File: src/rtl/button_pulse_gen.sv
// button_pulse_gen
// Debounces a raw push-button and turns accepted presses into single-cycle
// strobes. A two-flop synchronizer feeds a four-state debounce FSM; LEVEL,
// PULSE and REL_PULSE are registered one cycle after the FSM settles.
//
// Optional feature: define BUTTON_PULSE_GEN_AUTOREPEAT_EN to add auto-repeat
// (extra PULSE strobes while the button stays pressed). With the macro
// undefined each accepted press yields exactly one PULSE.
module button_pulse_gen #(
  parameter int DEBOUNCE_CYCLES = 120000,
  parameter int REPEAT_DELAY    = 6000000,
  parameter int REPEAT_PERIOD   = 1200000
) (
  input  logic CLK,
  input  logic RESET,
  input  logic BTN_IN,
  output logic PULSE,
  output logic REL_PULSE,
  output logic LEVEL
);

  // Counter widths cover the full legal parameter range, so no wrap can occur.
  localparam int DB_W  = 20;
  localparam int RPT_W = 24;

  localparam logic [DB_W-1:0] DB_LAST = DB_W'(DEBOUNCE_CYCLES - 1);

  typedef enum logic [1:0] {
    IDLE         = 2'd0,
    PRESS_WAIT   = 2'd1,
    PRESSED      = 2'd2,
    RELEASE_WAIT = 2'd3
  } state_t;

  state_t          state;
  state_t          state_next;
  logic [DB_W-1:0] db_cnt;
  logic [DB_W-1:0] db_cnt_next;

  logic sync_p0;
  logic sync_p1;

  logic pulse_p2;
  logic rel_pulse_p2;
  logic level_p2;

  logic rpt_hit;

  // Reject illegal parameterisations at elaboration time.
  if (DEBOUNCE_CYCLES < 2 || DEBOUNCE_CYCLES > 1048575) begin : g_bad_debounce
    $error("button_pulse_gen: DEBOUNCE_CYCLES out of range");
  end
  if (REPEAT_DELAY < 2 || REPEAT_DELAY > 16777215) begin : g_bad_delay
    $error("button_pulse_gen: REPEAT_DELAY out of range");
  end
  if (REPEAT_PERIOD < 2 || REPEAT_PERIOD > 16777215) begin : g_bad_period
    $error("button_pulse_gen: REPEAT_PERIOD out of range");
  end

  // True once the debounce counter has seen the last required stable cycle.
  function automatic logic db_done(input logic [DB_W-1:0] cnt);
    return cnt == DB_LAST;
  endfunction

  // Next value of the debounce counter while a level change is pending.
  function automatic logic [DB_W-1:0] db_step(input logic [DB_W-1:0] cnt);
    return cnt + DB_W'(1);
  endfunction

  // Two-flop synchronizer; only sync_p1 is used by the logic below.
  always_ff @(posedge CLK) begin
    if (RESET) begin
      sync_p0 <= 1'b0;
      sync_p1 <= 1'b0;
    end else begin
      sync_p0 <= BTN_IN;
      sync_p1 <= sync_p0;
    end
  end

  // Debounce FSM state and counter registers.
  always_ff @(posedge CLK) begin
    if (RESET) begin
      state  <= IDLE;
      db_cnt <= '0;
    end else begin
      state  <= state_next;
      db_cnt <= db_cnt_next;
    end
  end

  // Debounce FSM next-state: a level change is accepted only after
  // DEBOUNCE_CYCLES consecutive samples of the new level.
  always_comb begin
    state_next  = state;
    db_cnt_next = db_cnt;
    case (state)
      IDLE: begin
        if (sync_p1) begin
          state_next  = PRESS_WAIT;
          db_cnt_next = DB_W'(1);
        end else begin
          db_cnt_next = '0;
        end
      end
      PRESS_WAIT: begin
        if (!sync_p1) begin
          state_next  = IDLE;
          db_cnt_next = '0;
        end else if (db_done(db_cnt)) begin
          state_next  = PRESSED;
          db_cnt_next = '0;
        end else begin
          db_cnt_next = db_step(db_cnt);
        end
      end
      PRESSED: begin
        if (!sync_p1) begin
          state_next  = RELEASE_WAIT;
          db_cnt_next = DB_W'(1);
        end else begin
          db_cnt_next = '0;
        end
      end
      RELEASE_WAIT: begin
        // A bounce back to pressed returns silently: LEVEL never dropped.
        if (sync_p1) begin
          state_next  = PRESSED;
          db_cnt_next = '0;
        end else if (db_done(db_cnt)) begin
          state_next  = IDLE;
          db_cnt_next = '0;
        end else begin
          db_cnt_next = db_step(db_cnt);
        end
      end
      default: begin
        state_next  = IDLE;
        db_cnt_next = '0;
      end
    endcase
  end

`ifdef BUTTON_PULSE_GEN_AUTOREPEAT_EN
  localparam logic [RPT_W-1:0] RPT_DELAY_CNT  = RPT_W'(REPEAT_DELAY);
  localparam logic [RPT_W-1:0] RPT_PERIOD_CNT = RPT_W'(REPEAT_PERIOD);

  logic [RPT_W-1:0] rpt_cnt;
  logic             rpt_first;

  // The first repeat waits REPEAT_DELAY, later ones REPEAT_PERIOD.
  assign rpt_hit = (state == PRESSED) &&
                   (rpt_cnt == (rpt_first ? RPT_DELAY_CNT : RPT_PERIOD_CNT));

  // Repeat timer: runs only while PRESSED, restarts on every PRESSED entry.
  always_ff @(posedge CLK) begin
    if (RESET) begin
      rpt_cnt   <= '0;
      rpt_first <= 1'b1;
    end else if (state != PRESSED) begin
      rpt_cnt   <= '0;
      rpt_first <= 1'b1;
    end else if (rpt_hit) begin
      rpt_cnt   <= RPT_W'(1);
      rpt_first <= 1'b0;
    end else begin
      rpt_cnt   <= rpt_cnt + RPT_W'(1);
    end
  end
`else
  assign rpt_hit = 1'b0;
`endif

  // Output registers. level_p2 holds last cycle's debounced level, so a
  // PRESSED state with level_p2 low marks the first cycle after acceptance,
  // and IDLE with level_p2 high marks the first cycle after release.
  always_ff @(posedge CLK) begin
    if (RESET) begin
      pulse_p2     <= 1'b0;
      rel_pulse_p2 <= 1'b0;
      level_p2     <= 1'b0;
    end else begin
      level_p2     <= (state == PRESSED) || (state == RELEASE_WAIT);
      pulse_p2     <= ((state == PRESSED) && !level_p2) || rpt_hit;
      rel_pulse_p2 <= (state == IDLE) && level_p2;
    end
  end

  assign PULSE     = pulse_p2;
  assign REL_PULSE = rel_pulse_p2;
  assign LEVEL     = level_p2;

endmodule

File: config.mk
export PLATFORM = ihp-sg13g2
export DESIGN_NAME = button_pulse_gen
export DESIGN_NICKNAME = d
export VERILOG_FILES = /design/src/rtl/button_pulse_gen.sv
export SDC_FILE = /design/constraint.sdc
export NUM_CORES = 1
export LEC_CHECK = 0
export BUFFER_PORTS_ARGS = -buffer_cell sg13g2_buf_1
export CORE_MARGIN = 18
export CORE_UTILIZATION = 53
export CTS_BUF_LIST = sg13g2_buf_8 sg13g2_buf_16
export CTS_CLUSTER_DIAMETER = 80
export DETAILED_ROUTE_END_ITERATION = 8
export PLACE_DENSITY = 0.76
export SLEW_MARGIN = 0
export SYNTH_ARGS = -nofsm -noshare
export SYNTH_HDL_FRONTEND = slang
export SYNTH_SLANG_ARGS = --single-unit
File: constraint.sdc
create_clock -name CLK -period 1.05 [get_ports CLK]
set_input_delay 0.105 -clock CLK [delete_from_list [all_inputs] [get_ports CLK]]
set_output_delay 0.105 -clock CLK [all_outputs]
set_load 0.01 [all_outputs]
==> run metrics, run 1 <==
status finished, violations left; failing checks negative setup slack; number of port buffers 5; Detailed Routing Iterations Pass 1 4; die height 103 um; tapcell count 0; # diodes 0; CTS tree built; Iteration-0 DRC Markers 63; CP Cell Sequence nand4_1 -> or4_1 -> buf_2 -> or3_1 -> a21oi_1; post-place instance area approximately 2700 um^2; number of global-route vias before repair between 1000 and 1500; Critical Path RT ~1100 ps; Syn Inst Count 129; Final setup viols 5; Via density roughly 5.3; Yosys cell types 28; Setup crit start db_cnt[11]$_SDFF_PP0_; post-layout net count 194; Initial Util about 55%; grt ovf 0; fill count 185; RSZ-0062 raised after global routing true; class of the worst hold path in2reg; CP Data Arrival Time 1100 ps; commonest non-fill, non-tap cells in the layout 29 x buf_1, 27 x tiehi, 26 x dfrbpq_1; die area approximately 11000 um^2; fmax between 0.9 and 1 GHz; synthesis-to-layout area growth 27.1%; layout cell share with drive strength beyond 1 roughly an eighth; Worst path max stage delay ~270 ps; num ports 6; GRT Util Overall approximately 5.1%; warnings from Yosys 1; Post-Route Utilization 70.0%; HP Start BTN_IN; Slew HR just under 90%; largest net degree at the start of global routing 9; Tcrit/Tclk final 103%; max-cap violation count 0; CP max stage cell or4_1; Crit. End Element register; Clock Root Buffer buf_8; r2r setup slk -30 ps; Slew @ Worst Pin around 300 ps; Slew Viols, Final 0; Worst VDD drop roughly 6900 uV; CTS Hold Bufs 0; CTS H-tree depth 2; antenna violations before repair 0; multi-input logic area between 1000 and 1500 um^2; Finished Cell Area 2980 um^2; post-place setup slack -57.2 ps; Final TNS setup -139 ps; static leakage around 95 nW; clock tree buffer depth 2; fin crit period about 1100 ps; cell family with most CP delay simple AND/OR/NAND/NOR gates; CP Launch Type register; drt total wl between 3 and 4 mm; Detail Placement HPWL ~2.6 mm; DRC Markers 0; final hold vios 0; Power Total a little over 2 mW; average size of a mapped cell around 18 um^2; register area ~1300 um^2; Setup Crit Path Kind reg2reg; max-fanout violation count 0; clock sinks 27; total CTS buffers 5; core area 4260 um^2; final worst slack -34.6 ps; Mapped Area approximately 2300 um^2; worst-skew pair later-pin latency ~140 ps; WL/cell 18.5 um; Vias slightly above 1000; RePlAce Congestion ~0.44; reg2reg start db_cnt[11]$_SDFF_PP0_; PwrDens 678 nW/um^2; #FFs+latches synth 27; Clock Skews 1.64 ps; Worst Path Buf+Inv 1; first-pass GRT wire length approximately 5.8 mm; Site Rows 17; Die W a little over 100 um; post-route ant nets 0; Worst-path clk slew 30 ps; Worst Path Max Fanout 4; commonest non-fill, non-tap cell in the layout buf_1; Seq/Total Area, Yosys between 50% and 60%
cells by family after synthesis:
kind of cell | after synthesis | share of synthesized area (%)
simple gates | 62 | 24.8
flops | 27 | 56.4
xor+xnor | 15 | 9.29
compound gates | 12 | 4.80
buf+inv | 11 | 3.56
mux | 1 | 0.774
other cells | 1 | 0.310
registers in the layout (all words and copies together), names as in the netlist:
register and count:
sync_p1 1, state 2, REL_PULSE 1, sync_p0 1
LEVEL 1, PULSE 1, db_cnt 20
cells in the mapped netlist (all sizes together):
cell    count  area [um^2]
dfrbpq     27         1320
nor2       17          123
mux2        1         18.1
nor4        8         87.1
nand2b      3         27.2
xnor2      11          160
nand2       7         54.4
xor2        4         58.1
o21ai       5         45.4
nor2b       3         27.2
nand3b      1         12.7
or2         1         9.07
nor3        3         27.2
nand4       3         32.7
and3        1         12.7
or3         6         76.2
and4        1         14.5
and2        1         9.07
a21oi       6         54.4
tiehi       1         7.26
buf         4         45.4
inv         7         38.1
nand3       6         54.4
or4         1         14.5
a21o        1         12.7
worst paths after layout:
| path | end | cells after the start |
|---|---|---|
| setup / recovery | db_cnt[17]$_SDFF_PP0_ | 5 |
| hold / removal | sync_p0$_SDFF_PP0_ | 2 |
| hold reg to reg | PULSE$_SDFF_PP0_ | 1 |
| setup reg to reg | db_cnt[17]$_SDFF_PP0_ | 5 |
report_power, final:
part	switching [mW]	total (mW)	internal, mW
clock network	0.243	0.598	0.355
logic	0.0174	0.0236	0.00619
registers	0.00167	1.40	1.40
timing repair:
item | in CTS | in global routing
setup buffers | 1 | 5
endpoints found under the setup margin | 9 | 14
gates resized for setup | 3 | 16
pin swaps | 3 | 7
worst reg2reg max path: cells and delay by family, from the launching register on:
family,cells,stage delay (ps)
buffers and inverters,1,110
AOI/OAI and AO/OA,1,80
and+or+nand+nor,3,550
DFF,1,210
stage by stage:
stage,hold WS [ps],cells
after floorplan,158,155
after global placement,248,178
after detailed placement,253,178
after CTS,103,185
after global routing,104,190
final,108,190
metal layers:
metal	global-route usage, %	wire [um]	vias up
Metal2	14.2	2180	430
Metal1	-	-	557
Metal5	0	0	-
Metal3	7.06	1260	22
Metal4	0	79	0
layout make-up:
class,count,share of cell area [%]
Inverter,7,1.28
Clock inverter,1,0.183
Timing Repair Buffer,33,8.77
Sequential cell,27,44.5
Multi-Input combinational cell,90,34.8
Tie cell,27,6.58
Clock buffer,5,3.96
(Power assumes the default switching activity.)
==> run 2, diff against run 1 <==
--- a/config.mk
+++ b/config.mk
@@ -12,6 +12,7 @@
 export CTS_CLUSTER_DIAMETER = 80
 export DETAILED_ROUTE_END_ITERATION = 8
 export PLACE_DENSITY = 0.76
+export SETUP_SLACK_MARGIN = 0.15
 export SLEW_MARGIN = 0
 export SYNTH_ARGS = -nofsm -noshare
 export SYNTH_HDL_FRONTEND = slang
==> run 2 against run 1 <==
Net effect: the run still ends with negative setup slack unresolved; wire length rose by 3.4%; die area did not move; sequential power barely moved; global-route usage rose by 0.22 points; cell count rose by 1.1%; largest power group unchanged; count of clock-buffer cells in the layout did not move; hold slack improved by 0.96 ps; sequential share of layout area fell by 0.77 points; worst setup slack improved by 18 ps.
==> run metrics, run 2 (synthesis results as in run 1) <==
max-fanout violation count 0 (unchanged); DRC Markers 0 (unchanged); worst hold slack 109 ps (was 108 ps); Iteration-0 DRC Markers 99 (was 63); Slew @ Worst Pin 218 ps (was 295 ps); Finished Cell Area 3060 um^2 (was 2980 um^2); final worst slack -16.9 ps (was -34.6 ps); grt ovf 0 (unchanged); Detailed Routing Iterations Pass 1 4 (unchanged); post-place setup slack -55.8 ps (was -57.2 ps); first-pass GRT wire length 6.11 mm (was 5.81 mm); Regs by FF count db_cnt x20, state x2 (unchanged); post-place instance area 2680 um^2 (was 2690 um^2); Slew Viols, Final 0 (unchanged); Metal3 Wirelength 1.34 mm (was 1.26 mm); number of global-route vias before repair 1079 (was 1003); status finished, violations left (unchanged); commonest non-fill, non-tap cells in the layout 27 x tiehi, 26 x buf_1, 19 x dfrbpq_1 (was 29 x buf_1, 27 x tiehi, 26 x dfrbpq_1); commonest non-fill, non-tap cell in the layout tiehi (was buf_1); Top reg by flops db_cnt (unchanged); failing checks negative setup slack (unchanged); drt total wl 3.64 mm (was 3.52 mm); Hold Path Depth 2 (unchanged); post-layout net count 194 (unchanged); die area 10500 um^2 (unchanged); Tcrit/Tclk final 102% (was 103%); RePlAce Congestion 0.436 (unchanged); synthesis-to-layout area growth 30.6% (was 27.1%); Worst Path Max Fanout 6 (was 4); WL Metal4 173 um (was 79 um); max-cap violation count 0 (unchanged); RSZ-0062 raised after global routing true (unchanged); Clock Root Buffer buf_8 (unchanged); Site Rows 17 (unchanged); Initial Util 55.1% (unchanged); register area 1340 um^2 (was 1320 um^2); Worst-path clk slew 30 ps (about the same); CTS tree built (unchanged); Metal2 Wirelength 2.13 mm (was 2.18 mm); Die W 103 um (unchanged); Worst VDD drop 5670 uV (was 6940 uV); Critical Path RT 1070 ps (was 1060 ps); fmax 0.937 GHz (was 0.922 GHz); largest net degree at the start of global routing 9 (unchanged); Vias 1052 (was 1009); Reg2Reg Depth 5 (unchanged); core area 4260 um^2 (unchanged); CP Data Arrival Time 1090 ps (was 1100 ps); tapcell count 0 (unchanged); CP max stage cell or4_1 (unchanged); class of the worst hold path in2reg (unchanged); number of port buffers 5 (unchanged); placed cells 176 (was 178); Final TNS setup -33.3 ps (was -139 ps); CP Cell Sequence nand4_1 -> or4_1 -> buf_8 -> or3_1 -> a21oi_2 (was nand4_1 -> or4_1 -> buf_2 -> or3_1 -> a21oi_1); CTS H-tree depth 2 (unchanged); CTS Hold Bufs 0 (unchanged); Detail Placement HPWL 2.57 mm (was 2.56 mm); PwrDens 661 nW/um^2 (was 678 nW/um^2); multi-input logic area 1040 um^2 (about the same); post-route ant nets 0 (unchanged); fin cells 192 (was 190); Crit. End Element register (unchanged); layout cell share with drive strength beyond 1 18.8% (was 12.6%); Final setup viols 3 (was 5); final hold vios 0 (unchanged); num ports 6 (unchanged); clock sinks 27 (unchanged); Setup Crit Path Kind reg2reg (unchanged); Via density 5.48 (was 5.31); CP Launch Type register (unchanged); Clock Skews 3.55 ps (was 1.64 ps); clock tree buffer depth 2 (unchanged); static leakage 89.1 nW (was 95.1 nW); total CTS buffers 5 (unchanged); worst-skew pair later-pin latency 140 ps (about the same); # diodes 0 (unchanged); WL/cell 18.9 um (was 18.5 um); Worst path max stage delay 280 ps (was 270 ps); Slew HR 91.3% (was 88.2%); Largest register FFs 20 (unchanged); fin crit period 1070 ps (was 1080 ps); antenna violations before repair 0 (unchanged); die height 103 um (unchanged); GRT Util Overall 5.29% (was 5.07%); fill count 195 (was 185)
-- run 2: cell type report --
type                            instances  area share, %
Clock buffer                            5           3.85
Clock inverter                          3          0.533
Inverter                                7           1.24
Multi-Input combinational cell         90           34.0
Sequential cell                        27           43.7
Tie cell                               27           6.40
Timing Repair Buffer                   33           10.3
-- run 2: report_power, final --
group | switching [mW] | internal [mW]
clock | 0.238 | 0.360
combinational | 0.0174 | 0.00626
sequential | 0.00176 | 1.40
total | 0.257 | 1.77
-- run 2: timing repair --
item,CTS,global route
setup buffers,4,4
gates resized for setup,13,15
endpoints found under the hold margin,0,0
setup endpoints to repair,16,21
pin swaps,4,15
-- run 2: metrics by stage --
step / power [mW] / util [%]
floorplan: 1.43 / -
global placement: 1.43 / 63.0
detailed placement: 1.43 / 63.0
CTS: 2.04 / 68.2
global route: 2.09 / 71.9
finish: 2.02 / 71.9
-- run 2: layer usage --
metal / GRT usage (%) / share of wire [%] / vias to the layer above
Metal5: 0 / 0 / -
Metal4: 0 / 4.8 / 0
Metal3: 7.57 / 37 / 32
Metal2: 14.5 / 58 / 461
Metal1: - / - / 559
-- run 2: worst max-delay path: cells and delay by family, from the launching register on --
family | cells | cell delay, ps
compound gates | 1 | 70
buf+inv | 1 | 110
flops | 1 | 200
simple gates | 3 | 570
-- run 2: final timing paths --
check | startpoint | slack, ps | end
worst max-delay path | db_cnt[11]$_SDFF_PP0_ | -20 | db_cnt[16]$_SDFF_PP0_
worst min-delay path | BTN_IN | 110 | sync_p0$_SDFF_PP0_
worst max register to register | db_cnt[11]$_SDFF_PP0_ | -20 | db_cnt[16]$_SDFF_PP0_
worst min register to register | sync_p0$_SDFF_PP0_ | 260 | sync_p1$_SDFF_PP0_
==> run 3, diff against run 2 <==
--- a/config.mk
+++ b/config.mk
@@ -6,12 +6,13 @@
 export NUM_CORES = 1
 export LEC_CHECK = 0
 export BUFFER_PORTS_ARGS = -buffer_cell sg13g2_buf_1
-export CORE_MARGIN = 18
+export CORE_MARGIN = 30
 export CORE_UTILIZATION = 53
-export CTS_BUF_LIST = sg13g2_buf_8 sg13g2_buf_16
+export CTS_BUF_LIST = sg13g2_buf_4 sg13g2_buf_8
 export CTS_CLUSTER_DIAMETER = 80
 export DETAILED_ROUTE_END_ITERATION = 8
 export PLACE_DENSITY = 0.76
+export REMOVE_ABC_BUFFERS = 1
 export SETUP_SLACK_MARGIN = 0.15
 export SLEW_MARGIN = 0
 export SYNTH_ARGS = -nofsm -noshare
==> run 3 against run 2 <==
Net effect: the flow still finishes with violations (negative setup slack); total power fell by 11%; wire length fell by 1.5%; sequential power hardly changed; critical path type unchanged; first-iteration DRC count is 43% lower; worst setup slack lost 14 ps; register-to-register slack about the same; largest power group unchanged; count of clock-buffer cells in the layout unchanged; hold slack got worse by 60 ps; clock power shrank 35%.
==> run metrics, run 3 (synthesis results as in run 1) <==
final hold vios 0 (unchanged); Internal Pwr Total 1.58 mW (was 1.77 mW); CTS tree built (unchanged); fin crit period 1080 ps (was 1070 ps); number of global-route vias before repair 990 (was 1079); cell family with most CP delay simple AND/OR/NAND/NOR gates (unchanged); Reg2Reg Depth 5 (unchanged); sequential power share 77.1% (was 69.3%); Hold Path Depth 2 (unchanged); commonest non-fill, non-tap cell in the layout tiehi (unchanged); CP Data Arrival Time 1150 ps (was 1090 ps); tapcell count 0 (unchanged); antenna violations before repair 0 (unchanged); Tcrit/Tclk final 103% (was 102%); Crit. End Element register (unchanged); Via density 5.33 (was 5.48); total CTS buffers 5 (unchanged); Worst Path Buf+Inv 1 (unchanged); CP max stage cell or4_1 (unchanged); clock tree buffer depth 2 (unchanged); Critical Path RT 1120 ps (was 1070 ps); Post-Route Utilization 69.7% (was 71.9%); Worst Path Max Fanout 3 (was 6); CTS Hold Bufs 0 (unchanged); drt total wl 3.58 mm (was 3.64 mm); Final setup viols 4 (was 3); layout cell share with drive strength beyond 1 18.3% (was 18.8%); Slew Viols, Final 0 (unchanged); Final TNS setup -113 ps (was -33.3 ps); Clock Root Buffer buf_4 (was buf_8); r2r setup slk -30 ps (was -20 ps); commonest non-fill, non-tap cells in the layout 27 x tiehi, 25 x buf_1, 19 x dfrbpq_1 (was 27 x tiehi, 26 x buf_1, 19 x dfrbpq_1); Finished Cell Area 2960 um^2 (was 3060 um^2); Worst path max stage delay 270 ps (was 280 ps); combinational power share 1.3% (was 1.2%); clock sinks 27 (unchanged); PwrDens 610 nW/um^2 (was 661 nW/um^2); largest net degree at the start of global routing 9 (unchanged); Initial Util 55.1% (unchanged); die height 127 um (was 103 um); RSZ-0062 raised after global routing true (unchanged); Slew @ Worst Pin 299 ps (was 218 ps); failing checks negative setup slack (unchanged); WL/cell 18.8 um (was 18.9 um); die area 16000 um^2 (was 10500 um^2); Detail Placement HPWL 2.66 mm (was 2.57 mm); RePlAce Congestion 0.463 (was 0.436); core area 4260 um^2 (unchanged); CP Launch Type register (unchanged); Sw Ratio 12.7% (about the same); post-layout net count 195 (was 194); final worst slack -30.7 ps (was -16.9 ps); Top reg by flops db_cnt (unchanged); # diodes 0 (unchanged); Iteration-0 DRC Markers 56 (was 99); CTS H-tree depth 2 (unchanged); Psw 0.229 mW (was 0.257 mW); CP Cell Sequence nand4_1 -> or4_1 -> buf_2 -> or3_1 -> a21oi_1 (was nand4_1 -> or4_1 -> buf_8 -> or3_1 -> a21oi_2); GRT Util Overall 3.33% (was 5.29%); Worst-path clk slew 50 ps (was 30 ps); Hold Path End sync_p0$_SDFF_PP0_ (unchanged); grt ovf 0 (unchanged); Worst VDD drop 3960 uV (was 5670 uV); DRC Markers 0 (unchanged); max-fanout violation count 0 (unchanged); max-cap violation count 0 (unchanged); Regs by FF count db_cnt x20, state x2 (unchanged); worst-skew pair later-pin latency 200 ps (was 140 ps); first-pass GRT wire length 5.89 mm (was 6.11 mm); class of the worst hold path in2reg (unchanged); Die W 127 um (was 103 um); fill count 201 (was 195); num ports 6 (unchanged); synthesis-to-layout area growth 26.5% (was 30.6%); number of port buffers 5 (unchanged); power share of the clock group 21.5% (was 29.6%); post-place instance area 2680 um^2 (about the same); post-route ant nets 0 (unchanged); Site Rows 17 (unchanged); reg2reg start db_cnt[10]$_SDFF_PP0_ (was db_cnt[11]$_SDFF_PP0_); HP Start BTN_IN (unchanged); fmax 0.925 GHz (was 0.937 GHz); Critical R2R Capture db_cnt[17]$_SDFF_PP0_ (was db_cnt[16]$_SDFF_PP0_); status finished, violations left (unchanged); post-place setup slack -38.7 ps (was -55.8 ps); Vias 1018 (was 1052); Clock Skews 1.39 ps (was 3.55 ps); Slew HR 88.1% (was 91.3%); Largest register FFs 20 (unchanged); Setup Crit Path Kind reg2reg (unchanged); static leakage 93.2 nW (was 89.1 nW); Detailed Routing Iterations Pass 1 4 (unchanged)
## run 3: cell count changes in the layout (fill, tap and decap cells not counted), sizes merged
| cell | delta |
|---|---|
| buf | +1 |
| inv | -2 |
## run 3: worst max-delay path by stage
| stage | from | to | slack [ps] | cells past startpoint |
|---|---|---|---|---|
| 6_report | db_cnt[10]$_SDFF_PP0_ | db_cnt[17]$_SDFF_PP0_ | -30 | 5 |
| 5_1_grt | db_cnt[10]$_SDFF_PP0_ | db_cnt[16]$_SDFF_PP0_ | -80 | 5 |
| 4_1_cts | db_cnt[1]$_SDFF_PP0_ | db_cnt[16]$_SDFF_PP0_ | -20 | 5 |
| 3_5_place_dp | db_cnt[3]$_SDFF_PP0_ | db_cnt[16]$_SDFF_PP0_ | -40 | 5 |
| 3_3_place_gp | db_cnt[10]$_SDFF_PP0_ | db_cnt[15]$_SDFF_PP0_ | -10 | 5 |
| 2_1_floorplan | db_cnt[0]$_SDFF_PP0_ | db_cnt[18]$_SDFF_PP0_ | -230 | 4 |
## run 3: worst register-to-register path, stage by stage, from the launching register on
cell and delay (ps):
dfrbpq_2 200, nand4_1 170, or4_1 270, buf_2 100, or3_1 130, a21oi_1 80
## run 3: stage by stage
stage / power, mW / cells / hold slack, ps
floorplan: 1.43 / 151 / 158
global placement: 1.43 / 176 / 249
detailed placement: 1.43 / 176 / 257
CTS: 1.82 / 187 / 43.1
global route: 1.86 / 191 / 44.0
finish: 1.81 / 191 / 49.5
## run 3: routing by layer
layer   part of all wire (%)  up-vias  routed length (um)  track usage, %
Metal1                     -      556                   -               -
Metal2                    58      434                2090            9.01
Metal3                    38       28                1380            4.73
Metal4                   3.2        0                 114          0.0867
Metal5                     0        -                   0               0
## run 3: timing repair
item | CTS | global route
pin swaps | 21 | 6
resized for setup | 17 | 11
setup endpoints to repair | 16 | 19
setup buffers | 5 | 4
## run 3: power by group through the flow
stage	logic (mW)	registers (mW)	clock network (mW)
CTS	0.0214	1.39	0.402
global route	0.0283	1.39	0.435
finish	0.0243	1.39	0.389
global placement	0.0211	1.41	0
detailed placement	0.0214	1.41	0
floorplan	0.0151	1.41	0
## run 3: area by class of cell
cell class / instances / area, um^2 / area share (%)
flip-flops and latches: 27 / 1340 / 45.1
multi-input cells: 90 / 1030 / 34.6
repair buffers: 34 / 288 / 9.73
tie cells: 27 / 196 / 6.61
clock buffers: 5 / 72.6 / 2.45
inverters: 7 / 38.1 / 1.29
clock inverters: 1 / 5.44 / 0.184
